===== config.mk =====
export PLATFORM = ihp-sg13g2
export DESIGN_NAME = fetch_sequencer
export DESIGN_NICKNAME = d
export VERILOG_FILES = /design/src/rtl/fetch_sequencer.sv
export SDC_FILE = /design/constraint.sdc
export NUM_CORES = 1
export LEC_CHECK = 0
export BUFFER_PORTS_ARGS = -buffer_cell sg13g2_buf_1
export CORE_ASPECT_RATIO = 1.2
export CORE_MARGIN = 22
export CORE_UTILIZATION = 55
export CTS_CLUSTER_DIAMETER = 150
export DETAILED_ROUTE_END_ITERATION = 8
export HOLD_SLACK_MARGIN = 0.05
export PLACE_DENSITY = 0.84
export REMOVE_ABC_BUFFERS = 1
export SYNTH_ARGS = -nofsm -noshare
export SYNTH_HDL_FRONTEND = slang
export SYNTH_SLANG_ARGS = --single-unit

===== constraint.sdc =====
create_clock -name clk -period 7.1 [get_ports clk]
set_input_delay 0 -clock clk [delete_from_list [all_inputs] [get_ports clk]]
set_output_delay 0 -clock clk [all_outputs]
set_load 0.01 [all_outputs]

===== src/rtl/fetch_sequencer.sv =====
// fetch_sequencer
//   IF-stage controller that sequences the PC register and the instruction
//   memory fetch handshake. Each cycle it selects the next PC from one of three
//   sources: sequential increment, MEM-stage branch redirect, or a hazard stall.
//
// Ports
//   clk, reset                 clock; asynchronous active-high reset
//   pc_cur                     current PC (PC register output)
//   stall                      load-use hazard stall request
//   branch_taken/_target       MEM-stage taken branch and its target
//   imem_ack                   instruction memory data valid for imem_addr
//   pc_next, pc_write          PC register PCIn / PCWrite
//   imem_req, imem_addr        fetch request and address (= pc_cur)
//   ifid_write, flush          IF/ID capture enable; pipeline squash
//   fetch_count                instructions delivered to IF/ID
//   bus_err                    sticky fetch timeout
module fetch_sequencer #(
  parameter int unsigned          ADDR_W   = 64,
  parameter logic [ADDR_W-1:0]    RESET_PC = '0,
  parameter int unsigned          MAX_WAIT = 15
) (
  input  logic              clk,
  input  logic              reset,
  input  logic [ADDR_W-1:0] pc_cur,
  input  logic              stall,
  input  logic              branch_taken,
  input  logic [ADDR_W-1:0] branch_target,
  input  logic              imem_ack,
  output logic [ADDR_W-1:0] pc_next,
  output logic              pc_write,
  output logic              imem_req,
  output logic [ADDR_W-1:0] imem_addr,
  output logic              ifid_write,
  output logic              flush,
  output logic [31:0]       fetch_count,
  output logic              bus_err
);

  typedef enum logic [2:0] {
    S_BOOT,
    S_FETCH,
    S_STALL,
    S_REDIRECT,
    S_ERR
  } state_t;

  state_t              state_q, state_d;
  logic [7:0]          wait_q, wait_d;
  logic [7:0]          wait_inc;
  logic [ADDR_W-1:0]   saved_q, saved_d;
  logic [31:0]         count_q, count_d;

  assign imem_addr   = pc_cur;
  assign fetch_count = count_q;
  assign wait_inc    = wait_q + 8'd1;

  always_ff @(posedge clk or posedge reset) begin
    if (reset) begin
      state_q <= S_BOOT;
      wait_q  <= '0;
      saved_q <= '0;
      count_q <= '0;
    end else begin
      state_q <= state_d;
      wait_q  <= wait_d;
      saved_q <= saved_d;
      count_q <= count_d;
    end
  end

  always_comb begin
    state_d    = state_q;
    wait_d     = wait_q;
    saved_d    = saved_q;
    count_d    = count_q;
    pc_next    = pc_cur;
    pc_write   = 1'b0;
    imem_req   = 1'b0;
    ifid_write = 1'b0;
    flush      = 1'b0;
    bus_err    = 1'b0;

    unique case (state_q)
      S_BOOT: begin
        pc_next  = RESET_PC;
        pc_write = 1'b1;
        state_d  = S_FETCH;
      end
      S_FETCH: begin
        imem_req = 1'b1;
        if (branch_taken) begin
          flush = 1'b1;
          if (imem_ack) begin
            pc_next  = branch_target;
            pc_write = 1'b1;
          end else begin
            saved_d = branch_target;
            state_d = S_REDIRECT;
          end
        end else if (stall && imem_ack) begin
          state_d = S_STALL;
        end else if (imem_ack) begin
          pc_next    = pc_cur + ADDR_W'(4);
          pc_write   = 1'b1;
          ifid_write = 1'b1;
          count_d    = count_q + 32'd1;
        end
      end
      S_STALL: begin
        if (branch_taken) begin
          pc_next  = branch_target;
          pc_write = 1'b1;
          flush    = 1'b1;
          state_d  = S_FETCH;
        end else if (!stall) begin
          state_d = S_FETCH;
        end
      end
      S_REDIRECT: begin
        imem_req = 1'b1;
        if (branch_taken) begin
          flush   = 1'b1;
          saved_d = branch_target;
        end
        if (imem_ack) begin
          // A branch resolving in the same cycle as the ack supersedes the saved target.
          pc_next  = branch_taken ? branch_target : saved_q;
          pc_write = 1'b1;
          state_d  = S_FETCH;
        end
      end
      S_ERR: begin
        bus_err = 1'b1;
      end
      default: state_d = S_BOOT;
    endcase

    // Timeout overrides any transition chosen above.
    if (imem_req && !imem_ack) begin
      wait_d = wait_inc;
      if (32'(wait_inc) >= MAX_WAIT)
        state_d = S_ERR;
    end else begin
      wait_d = '0;
    end

    // State is already BOOT during reset; mask BOOT's pc_write until release.
    if (reset) begin
      pc_next    = RESET_PC;
      pc_write   = 1'b0;
      imem_req   = 1'b0;
      ifid_write = 1'b0;
      flush      = 1'b0;
      bus_err    = 1'b0;
    end
  end

endmodule


==> metrics.md, run 1 <==
| Metric | Value |
|---|---|
| GRT Total Usage | `14.55%` |
| Number of global-route vias before repair | `10.06k` |
| I/O pin cnt | `approximately 300` |
| Num CTS Buffers | `17` |
| Initial Util | `56.09%` |
| Fin. max-slew vios | `0` |
| Final nets | `between 1.5k and 2k` |
| Worst EP arrival | `~2300 ps` |
| Top-count cell post-synth | `buf_1` |
| Post-synthesis sequential area ratio | `32.15%` |
| Iter 0 DRT Violations | `about 870` |
| CORE AREA | `between 20000 and 30000 sq um` |
| Failing checks | `max-fanout violations` |
| Finished Core Util | `about two thirds` |
| CTS H-tree lvls | `4` |
| Post-synth top cells | `164 x buf_1, 107 x dfrbpq_1, 103 x nand2_1, 103 x o21ai_1` |
| Pwr dens | `95.08 nW/um^2` |
| LEAKAGE | `between 700 and 800 nW` |
| Clock transition at the registers of the reported paths | `30 ps` |
| TritonCTS clock tree | `done` |
| Synth top area cells | `dfrbpq_1 32%, mux2_1 9.5%, buf_1 7.3%` |
| Yosys warnings | `1` |
| GP Congestion | `a little under 0.6` |
| Setup CP Type | `reg -> out` |
| CP startpoint kind | `flop` |
| Status | `complete, but fails checks` |
| Maximum root-to-sink buffer count | `2` |
| Later-pin clock latency in the skew report | `320 ps` |
| VDD IR max | `approximately 0.0019 V` |
| Layout area overhead | `20.17%` |
| Fmax | `430.2 MHz` |
| Antenna Cells | `0` |
| Wire per inst | `between 30 and 40 um` |
| Largest area contributor in the netlist | `dfrbpq_1` |
| Slew headroom | `between 70% and 80%` |
| Setup Skew | `23.17 ps` |
| Well-Tap Cells | `0` |
| Chip height | `232.6 um` |
| Core Rows | `49` |
| Max-fanout violation count | `1` |
| Setup tns final | `0 ps` |
| Avg Cell Area, Syn | `13.67 sq um` |
| Fraction of layout cells with a size suffix above 1 | `approximately 1.6%` |
| Synthesis-stage register bit count | `roughly 110` |
| Post-CTS sizing | `0` |
| Grt ovf | `0` |
| Count of final setup violators | `0` |
| Total die area | `roughly 47000 sq um` |
| CTS Hold Bufs | `65` |
| HPWL after DPL | `about 41000 um` |
| Postcts setup bufs | `0` |
| Residual DRC count | `0` |
| Fin crit share | `between 30 and 40%` |
| Synth Flop Type | `dfrbpq_1` |
| Post-synthesis instance area | `around 16000 sq um` |
| Via/cell ratio | `approximately 7` |
| Detailed-route wire length | `51850 um` |
| Antenna violations before repair | `0` |
| Filler cells | `1436` |
| Post-Syn Instances | `roughly 1.2k` |
| RSZ-0062 raised after global routing | `no` |
| Vias | `around 10k` |
| Root Buffer | `buf_8` |
| Crit Path Max Fanout | `8` |
| Maxcap violations | `0` |
| Area occupied by multi-input gates | `9362 sq um` |
| Hold Path Class | `in -> reg` |
| Largest net degree at the start of global routing | `17` |
| Top cell type's share of synthesized area | `about a third` |
| Chip Width | `201.2 um` |
| Final min period | `2325 ps` |
| CP Capture Type | `primary output` |
| Pre-Repair DR Iteration Count | `5` |
| Synth unique cells | `34` |
| Detail Route Antenna Nets | `0` |
| Worst-Margin Slew | `578.0 ps` |
| First-pass GRT wire length | `approximately 76000 um` |
| Port-buffer cells | `around 300` |
| Reg area | `5242 sq um` |
| Final hold vios | `0` |
| TritonCTS Sinks | `~110` |
| Req. time, crit path | `between 7000 and 8000 ps` |
## power breakdown
part           internal [mW]  switching [mW]
Clock                  0.340           0.185
Combinational          0.165           0.222
Sequential             0.913          0.0365
Total                   1.42           0.444
## cells by family (layout without fill, tap and decap cells)
logic type / after synthesis / count (layout) / synth area share [%]
AND/OR/NAND/NOR: 424 / 424 / 23.69
XOR/XNOR: 74 / 74 / 6.588
AO/OA/AOI/OAI: 281 / 281 / 17.66
flip-flops: 107 / 107 / 32.15
buffers and inverters: 222 / 529 / 10.45
multiplexers: 85 / 85 / 9.459
## placed cells by master (no fill, tap or decap), types with 23 or more instances in the layout
cell	n
buf_1	413
dfrbpq_1	107
nand2_1	103
o21ai_1	103
mux2_1	85
a22oi_1	85
nor2_1	69
dlygate4sd3_1	65
xnor2_1	57
a21oi_1	55
nand3_1	48
nand4_1	39
and2_1	37
inv_1	34
nor3_1	32
a221oi_1	23
## final cells by class
cell class                      instances  share of cell area [%]
Multi-Input combinational cell        864                   47.77
Sequential cell                       107                   26.75
Timing Repair Buffer                  478                   20.71
Clock buffer                           17                   3.824
Inverter                               29                  0.8055
Clock inverter                          5                  0.1389
## final timing paths
check,start,endpoint,slack [ps],depth (start not counted)
max,state_q[1],pc_next[36],4780,11
min,branch_taken,fetch_count[2],80,4
max reg2reg,state_q[1],saved_q[17],5070,10
min reg2reg,fetch_count[31],fetch_count[31],280,1
max in group asynchronous,reset,fetch_count[8],5780,7
min in group asynchronous,reset,state_q[1],360,3
## per-stage QoR
| stage | hold WS [ps] | std cells | power (mW) | setup slack [ps] | cell area [sq um] |
|---|---|---|---|---|---|
| finish | 78.73 | 1500 | 1.863 | 4775 | 19600 |
| global route | 73.74 | 1500 | 1.925 | 4648 | 19600 |
| CTS | 60.61 | 1500 | 1.855 | 4832 | 19600 |
| detailed placement | 150.0 | 1413 | 1.311 | 5093 | 17760 |
| global placement | 144.6 | 1413 | 1.300 | 5175 | 17760 |
| floorplan | 0 | 1000 | 1.149 | 3725 | 14760 |
## metal layers
layer	vias to the layer above	GRT usage, %	routed length (um)
Metal5	-	0	50
Metal4	8	2.147	5891
Metal3	813	21.37	21980
Metal2	4796	36.37	23920
Metal1	4862	-	-
## registers in the layout, indices dropped and copies added (netlist names)
register     count
fetch_count     32
saved_q         64
wait_q           8
state_q          3
## critical path, stage by stage, from the launching register on
cell      delay [ps]
dfrbpq_1         180
buf_1            140
buf_1            180
inv_1            150
o21ai_1          440
buf_1            290
buf_1            180
a22oi_1           80
o21ai_1           60
a22oi_1          120
o21ai_1           80
buf_1            140
Note: power is estimated with default switching activity, not from simulation.
==> run 2: changes to the inputs <==
==> constraint.sdc (replaced) <==
create_clock -name clk -period 2.4 [get_ports clk]
set_input_delay 0 -clock clk [delete_from_list [all_inputs] [get_ports clk]]
set_output_delay 0 -clock clk [all_outputs]
set_load 0.01 [all_outputs]
==> metrics.md, run 2 (synthesis results as in run 1) <==
| Metric | Value |
|---|---|
| Status | `complete, but fails checks` |
| Failing checks | `max-fanout violations` |
| RSZ-0062 raised after global routing | `no` |
| Antenna Cells | `0 (unchanged)` |
| Core Rows | `49 (unchanged)` |
| Wire per inst | `34.38 um (-0.54%)` |
| Place WS | `550.8 ps (-4542 ps)` |
| Number of global-route vias before repair | `9925 (-1.3%)` |
| Detail Route Antenna Nets | `0 (unchanged)` |
| Port-buffer cells | `297 (unchanged)` |
| Fin. max-slew vios | `0 (unchanged)` |
| Commonest non-fill, non-tap cell in the layout | `buf_1` |
| Total die area | `46800 sq um (unchanged)` |
| Pwr dens | `280.1 nW/um^2 (+190%)` |
| Count of final setup violators | `0 (unchanged)` |
| Max-fanout violation count | `1 (unchanged)` |
| Hold Path Class | `in -> reg` |
| Crit Path Max Fanout | `8 (unchanged)` |
| CTS H-tree lvls | `4 (unchanged)` |
| Final instance area | `19700 sq um (+0.51%)` |
| Final hold vios | `0 (unchanged)` |
| R2R Path End | `fetch_count[31]` |
| Filler cells | `1486 (+3.5%)` |
| GRT Total Usage | `14.44% (-0.11 points)` |
| GR Layer Usage Metal2 | `36.22% (-0.16 points)` |
| R2R depth | `7 (-3)` |
| Later-pin clock latency in the skew report | `300 ps (-20 ps)` |
| Finished Core Util | `67.75% (+0.34 points)` |
| Hold depth | `4 (unchanged)` |
| First-pass GRT wire length | `75540 um (-1.2%)` |
| Antenna violations before repair | `0 (unchanged)` |
| Reg2reg start | `state_q[1]` |
| Largest Register | `saved_q` |
| Worst EP arrival | `2190 ps (-130 ps)` |
| Power Total | `5.516 mW (+200%)` |
| Via/cell ratio | `7.014 (+0.40%)` |
| Residual DRC count | `0 (unchanged)` |
| Setup tns final | `0 ps (unchanged)` |
| Largest net degree at the start of global routing | `17 (unchanged)` |
| Top delay family on crit path | `simple AND/OR/NAND/NOR gates` |
| Worst-Margin Slew | `664.0 ps (+85.95 ps)` |
| R2R Setup Slk | `560 ps (-4510 ps)` |
| Fraction of layout cells with a size suffix above 1 | `1.849% (+0.25 points)` |
| TritonCTS Sinks | `107 (unchanged)` |
| Chip height | `232.6 um (unchanged)` |
| Root Buffer | `buf_8` |
| Wl on Metal2 | `23690 um (-0.97%)` |
| Grt ovf | `0 (unchanged)` |
| Hold path endpoint | `state_q[0]` |
| Seq pwr share | `50.9% (about the same)` |
| CP startpoint kind | `flop` |
| Maximum root-to-sink buffer count | `2 (unchanged)` |
| CORE AREA | `29070 sq um (unchanged)` |
| Crit path buf inv count | `3 (-3)` |
| Final nets | `1644 (+0.86%)` |
| Num CTS Buffers | `17 (unchanged)` |
| Switching share of power | `23.83% (about the same)` |
| Hold path start | `stall` |
| Well-Tap Cells | `0 (unchanged)` |
| Commonest non-fill, non-tap cells in the layout | `424 x buf_1, 107 x dfrbpq_1, 103 x nand2_1, 103 x o21ai_1` |
| Metal4 WL post-DR | `6282 um (+6.6%)` |
| Logic pwr share | `21.0% (+0.2 points)` |
| Initial Util | `56.09% (unchanged)` |
| Vias | `10.62k (+1.3%)` |
| WP depth | `9 (-2)` |
| Final min period | `2187 ps` |
| Maxcap violations | `0 (unchanged)` |
| I/O pin cnt | `298 (unchanged)` |
| Clock transition at the registers of the reported paths | `30 ps (about the same)` |
| Detailed-route wire length | `52050 um (+0.39%)` |
| CP Capture Type | `primary output` |
| Req. time, crit path | `2400 ps (-4700 ps)` |
| Cell chain of the critical path | `buf_1, or2_1, nor2_1, buf_1, nand2_1, nor4_1, a221oi_1, o21ai_1, buf_1` |
| Metal3 wire len | `21920 um (-0.26%)` |
| Net Switching | `1.315 mW (+200%)` |
| Most used routing layer | `Metal2` |
| HPWL after DPL | `41360 um (about the same)` |
| DP Area | `17880 sq um (+0.65%)` |
| Setup ws final | `213.5 ps (-4562 ps)` |
| Max reg flops | `64 (unchanged)` |
| Fmax | `between 400 and 500 MHz` |
| Layout area overhead | `20.78%` |
| Clock group share of total power | `28.1% (about the same)` |
| Metal4 GRT Util | `2.138% (-0.0094 points)` |
| Chip Width | `201.2 um (unchanged)` |
| GP Congestion | `0.5953 (about the same)` |
| Setup CP Type | `reg -> out` |
| Iter 0 DRT Violations | `1171 (+35%)` |
| Postcts setup bufs | `0 (unchanged)` |
| Slowest-stage cell, CP | `nand2_1` |
| Crit path from | `state_q[1]` |
| VDD IR max | `0.008056 V (+320%)` |
| Pre-Repair DR Iteration Count | `5 (unchanged)` |
| Setup Skew | `9.549 ps (-13.62 ps)` |
| TritonCTS clock tree | `done` |
| Cell-internal power | `4.201 mW (+200%)` |
| LEAKAGE | `699.5 nW (-2.5%)` |
| Fin crit share | `between 90% and 100%` |
| Metal3 Use GR | `21.11% (-0.26 points)` |
| Slew headroom | `73.52% (-3.4 points)` |
| Max incr delay on CP | `250 ps (-190 ps)` |
| CP most frequent cell | `buf_1` |
## run 2: worst max-delay path by stage
| stage | to | slack [ps] |
|---|---|---|
| after floorplan | pc_next[37] | -980 |
| after global placement | pc_next[43] | 610 |
| after detailed placement | pc_next[43] | 550 |
| after CTS | pc_next[27] | 270 |
| after global routing | pc_next[27] | 90 |
| final | pc_next[27] | 210 |
## run 2: stage by stage
stage / instances / hold WS, ps
after floorplan: 1000 / 0
after global placement: 1428 / 145.1
after detailed placement: 1428 / 146.4
after CTS: 1514 / 60.71
after global routing: 1514 / 66.65
final: 1514 / 80.33
## run 2: power groups by stage
stage	logic (mW)	registers (mW)	clock network, mW
after floorplan	0.582	2.82	0
after global placement	1.04	2.82	0
after detailed placement	1.06	2.82	0
after CTS	1.14	2.81	1.56
after global routing	1.25	2.82	1.62
final	1.16	2.81	1.55
## run 2: routing by layer
metal,vias up,part of all wire (%)
Metal1,4902,-
Metal2,4872,46
Metal3,824,42
Metal4,21,12
Metal5,-,0.28
## run 2: area by class of cell
cell class                 count  area (sq um)  share of cell area [%]
multi-input combinational    864          9362                   47.53
sequential                   107          5242                   26.61
timing repair buffer         492          4159                   21.11
clock buffer                  17         749.3                   3.804
inverter                      29         157.9                  0.8014
clock inverter                 5         27.22                  0.1382
## run 2: worst min-delay path, stage by stage
cell     delay, ps
buf_1          130
nand2_1         90
a21oi_1         40
nor2b_1         60
## run 2: timing repair
item / in CTS / in global routing
resized for setup: 0 / 0
hold buffers: 64 / 0
hold endpoints to repair: 64 / 0
==> run 3: changes to the inputs <==
--- a/config.mk
+++ b/config.mk
@@ -9,8 +9,10 @@
 export CORE_ASPECT_RATIO = 1.2
 export CORE_MARGIN = 22
 export CORE_UTILIZATION = 55
+export CTS_BUF_LIST = sg13g2_buf_8 sg13g2_buf_16
 export CTS_CLUSTER_DIAMETER = 150
 export DETAILED_ROUTE_END_ITERATION = 8
+export GPL_TIMING_DRIVEN = 0
 export HOLD_SLACK_MARGIN = 0.05
 export PLACE_DENSITY = 0.84
 export REMOVE_ABC_BUFFERS = 1
==> metrics.md, run 3 (synthesis results as in run 1) <==
| Metric | Value |
|---|---|
| Count of final setup violators | `0 (unchanged)` |
| Slowest-stage cell, CP | `nor2_1` |
| Wire per inst | `36.70 um (+6.7%)` |
| Grt ovf | `0 (unchanged)` |
| Filler cells | `1468 (-1.2%)` |
| Fmax | `441.1 MHz (-3.5%)` |
| Commonest non-fill, non-tap cells in the layout | `412 x buf_1, 107 x dfrbpq_1, 103 x o21ai_1` |
| Well-Tap Cells | `0 (unchanged)` |
| LEAKAGE | `700.9 nW (+0.21%)` |
| CP startpoint kind | `flop` |
| Num CTS Buffers | `17 (unchanged)` |
| CP most frequent cell | `buf_2` |
| Clock group share of total power | `28.2% (about the same)` |
| Largest net degree at the start of global routing | `17 (unchanged)` |
| Place WS | `-26.57 ps (-577.3 ps)` |
| Worst-Margin Slew | `623.7 ps (-40.28 ps)` |
| Final hold vios | `0 (unchanged)` |
| Fin crit share | `94.46% (+3.3 points)` |
| Detailed-route wire length | `55560 um (+6.7%)` |
| Status | `complete, but fails checks` |
| Total die area | `46800 sq um (unchanged)` |
| Antenna Cells | `0 (unchanged)` |
| Seq pwr share | `50.4% (-0.5 points)` |
| Initial Util | `56.09% (unchanged)` |
| Fraction of layout cells with a size suffix above 1 | `2.906% (+1.1 points)` |
| CTS H-tree lvls | `4 (unchanged)` |
| Worst EP arrival | `2270 ps (+80 ps)` |
| Layout area overhead | `21.21%` |
| Cell-internal power | `4.207 mW (+0.13%)` |
| Reg area | `5242 sq um (unchanged)` |
| Clock transition at the registers of the reported paths | `30 ps (about the same)` |
| Final min period | `2267 ps (+80.40 ps)` |
| Antenna violations before repair | `0 (unchanged)` |
| Residual DRC count | `0 (unchanged)` |
| I/O pin cnt | `298 (unchanged)` |
| GR Layer Usage Metal2 | `36.81% (+0.59 points)` |
| Chip height | `232.6 um (unchanged)` |
| Metal4 GRT Util | `2.757% (+0.62 points)` |
| Pwr dens | `281.7 nW/um^2 (+0.57%)` |
| Max reg flops | `64 (unchanged)` |
| Setup CP Type | `reg -> out` |
| TritonCTS clock tree | `done` |
| Crit path buf inv count | `6 (+3)` |
| Final nets | `1644 (unchanged)` |
| Setup ws final | `133.1 ps (-80.40 ps)` |
| Root Buffer | `buf_8` |
| Maximum root-to-sink buffer count | `2 (unchanged)` |
| GRT Total Usage | `15.47% (+1.0 points)` |
| Logic pwr share | `21.4% (+0.4 points)` |
| Power Total | `5.567 mW (+0.92%)` |
| Failing checks | `max-fanout violations` |
| Detail Route Antenna Nets | `0 (unchanged)` |
| Area occupied by multi-input gates | `9391 sq um (+0.31%)` |
| First-pass GRT wire length | `80400 um (+6.4%)` |
| VDD IR max | `0.006471 V (-20%)` |
| Maxcap violations | `0 (unchanged)` |
| Max-fanout violation count | `1 (unchanged)` |
| Setup Skew | `3.297 ps (-6.252 ps)` |
| GP Congestion | `0.5789 (-2.8%)` |
| RSZ-0062 raised after global routing | `no` |
| Commonest non-fill, non-tap cell in the layout | `buf_1` |
| Slew headroom | `75.13% (+1.6 points)` |
| CORE AREA | `29070 sq um (unchanged)` |
| Most used routing layer | `Metal2` |
| TritonCTS Sinks | `107 (unchanged)` |
| Chip Width | `201.2 um (unchanged)` |
| Port-buffer cells | `297 (unchanged)` |
| Number of global-route vias before repair | `10.25k (+3.2%)` |
| Iter 0 DRT Violations | `1130 (-3.5%)` |
| Cell chain of the critical path | `buf_4, buf_2, nand2b_2, buf_2, nor2_1, buf_2, buf_2, a22oi_1, o21ai_1, o21ai_1, o21ai_1, buf_1` |
| Req. time, crit path | `2400 ps (about the same)` |
| Switching share of power | `24.42% (+0.59 points)` |
| HPWL after DPL | `43270 um (+4.6%)` |
| Max incr delay on CP | `260 ps (about the same)` |
| Metal3 Use GR | `23.78% (+2.7 points)` |
| Top delay family on crit path | `buffers and inverters` |
| Crit Path Max Fanout | `8 (unchanged)` |
| Core Rows | `49 (unchanged)` |
| Net Switching | `1.360 mW (+3.4%)` |
| Pre-Repair DR Iteration Count | `5 (unchanged)` |
| CP Capture Type | `primary output` |
| Largest Register | `saved_q` |
| Via/cell ratio | `7.117 (+1.5%)` |
| Later-pin clock latency in the skew report | `300 ps (about the same)` |
| Hold Path Class | `in -> out` |
| Fin. max-slew vios | `0 (unchanged)` |
| Vias | `10.78k (+1.5%)` |
==> run 3: cell types whose count changed in the layout (fill, tap and decap cells not counted), sizes merged <==
| cell | delta |
|---|---|
| buf | -1 |
| dlygate4sd3 | +1 |
==> run 3: layout make-up <==
type / count / share of cell area [%]
multi-input combinational: 864 / 47.51
sequential: 107 / 26.52
timing repair buffer: 492 / 21.24
clock buffer: 17 / 3.791
inverter: 29 / 0.7986
clock inverter: 5 / 0.1377
==> run 3: power by group through the flow <==
| stage | combinational, mW | sequential (mW) | clock, mW |
|---|---|---|---|
| after floorplan | 0.582 | 2.82 | 0 |
| after global placement | 1.06 | 2.84 | 0 |
| after detailed placement | 1.09 | 2.82 | 0 |
| after CTS | 1.17 | 2.80 | 1.58 |
| after global routing | 1.28 | 2.82 | 1.65 |
| final | 1.19 | 2.81 | 1.57 |
==> run 3: path summary, 6_finish.rpt <==
check                                     from  slack [ps]              end  cells past startpoint
max in group asynchronous                reset        1100      saved_q[45]                      7
min in group asynchronous                reset         610  fetch_count[10]                      5
worst max register to register      state_q[0]         280  fetch_count[23]                      9
worst max-delay path                state_q[0]         130      pc_next[43]                     12
worst min register to register  fetch_count[6]         290   fetch_count[6]                      1
worst min-delay path                 pc_cur[1]         140     imem_addr[1]                      2
==> run 3: per-stage QoR <==
step / cells / hold WS [ps] / TNS, ps / utilization [%] / instance area, sq um
5_1_grt: 1514 / 157.6 / 0 / 67.99 / 19770
4_1_cts: 1513 / 147.3 / 0 / 67.91 / 19740
2_1_floorplan: 1000 / 0 / -27070 / - / 14760
6_report: 1514 / 143.3 / 0 / 67.99 / 19770
3_3_place_gp: 1297 / 145.9 / -507270 / 58.19 / 16920
3_5_place_dp: 1426 / 147.3 / -26.57 / 61.41 / 17850
==> run 3: timing repair <==
item | CTS | global route
hold endpoints to repair | 65 | 0
setup endpoints to repair | 42 | 40
setup buffers | 0 | 2
gates cloned | 0 | 0
resized for setup | 18 | 4
hold buffers | 65 | 0
==> run 3: metal layers <==
metal   vias to the layer above  routed length, um  part of all wire, %
Metal5                        -                293                 0.53
Metal4                       49               6749                   12
Metal1                     4892                  -                    -
Metal3                      873              23960                   43
Metal2                     4961              24560                   44
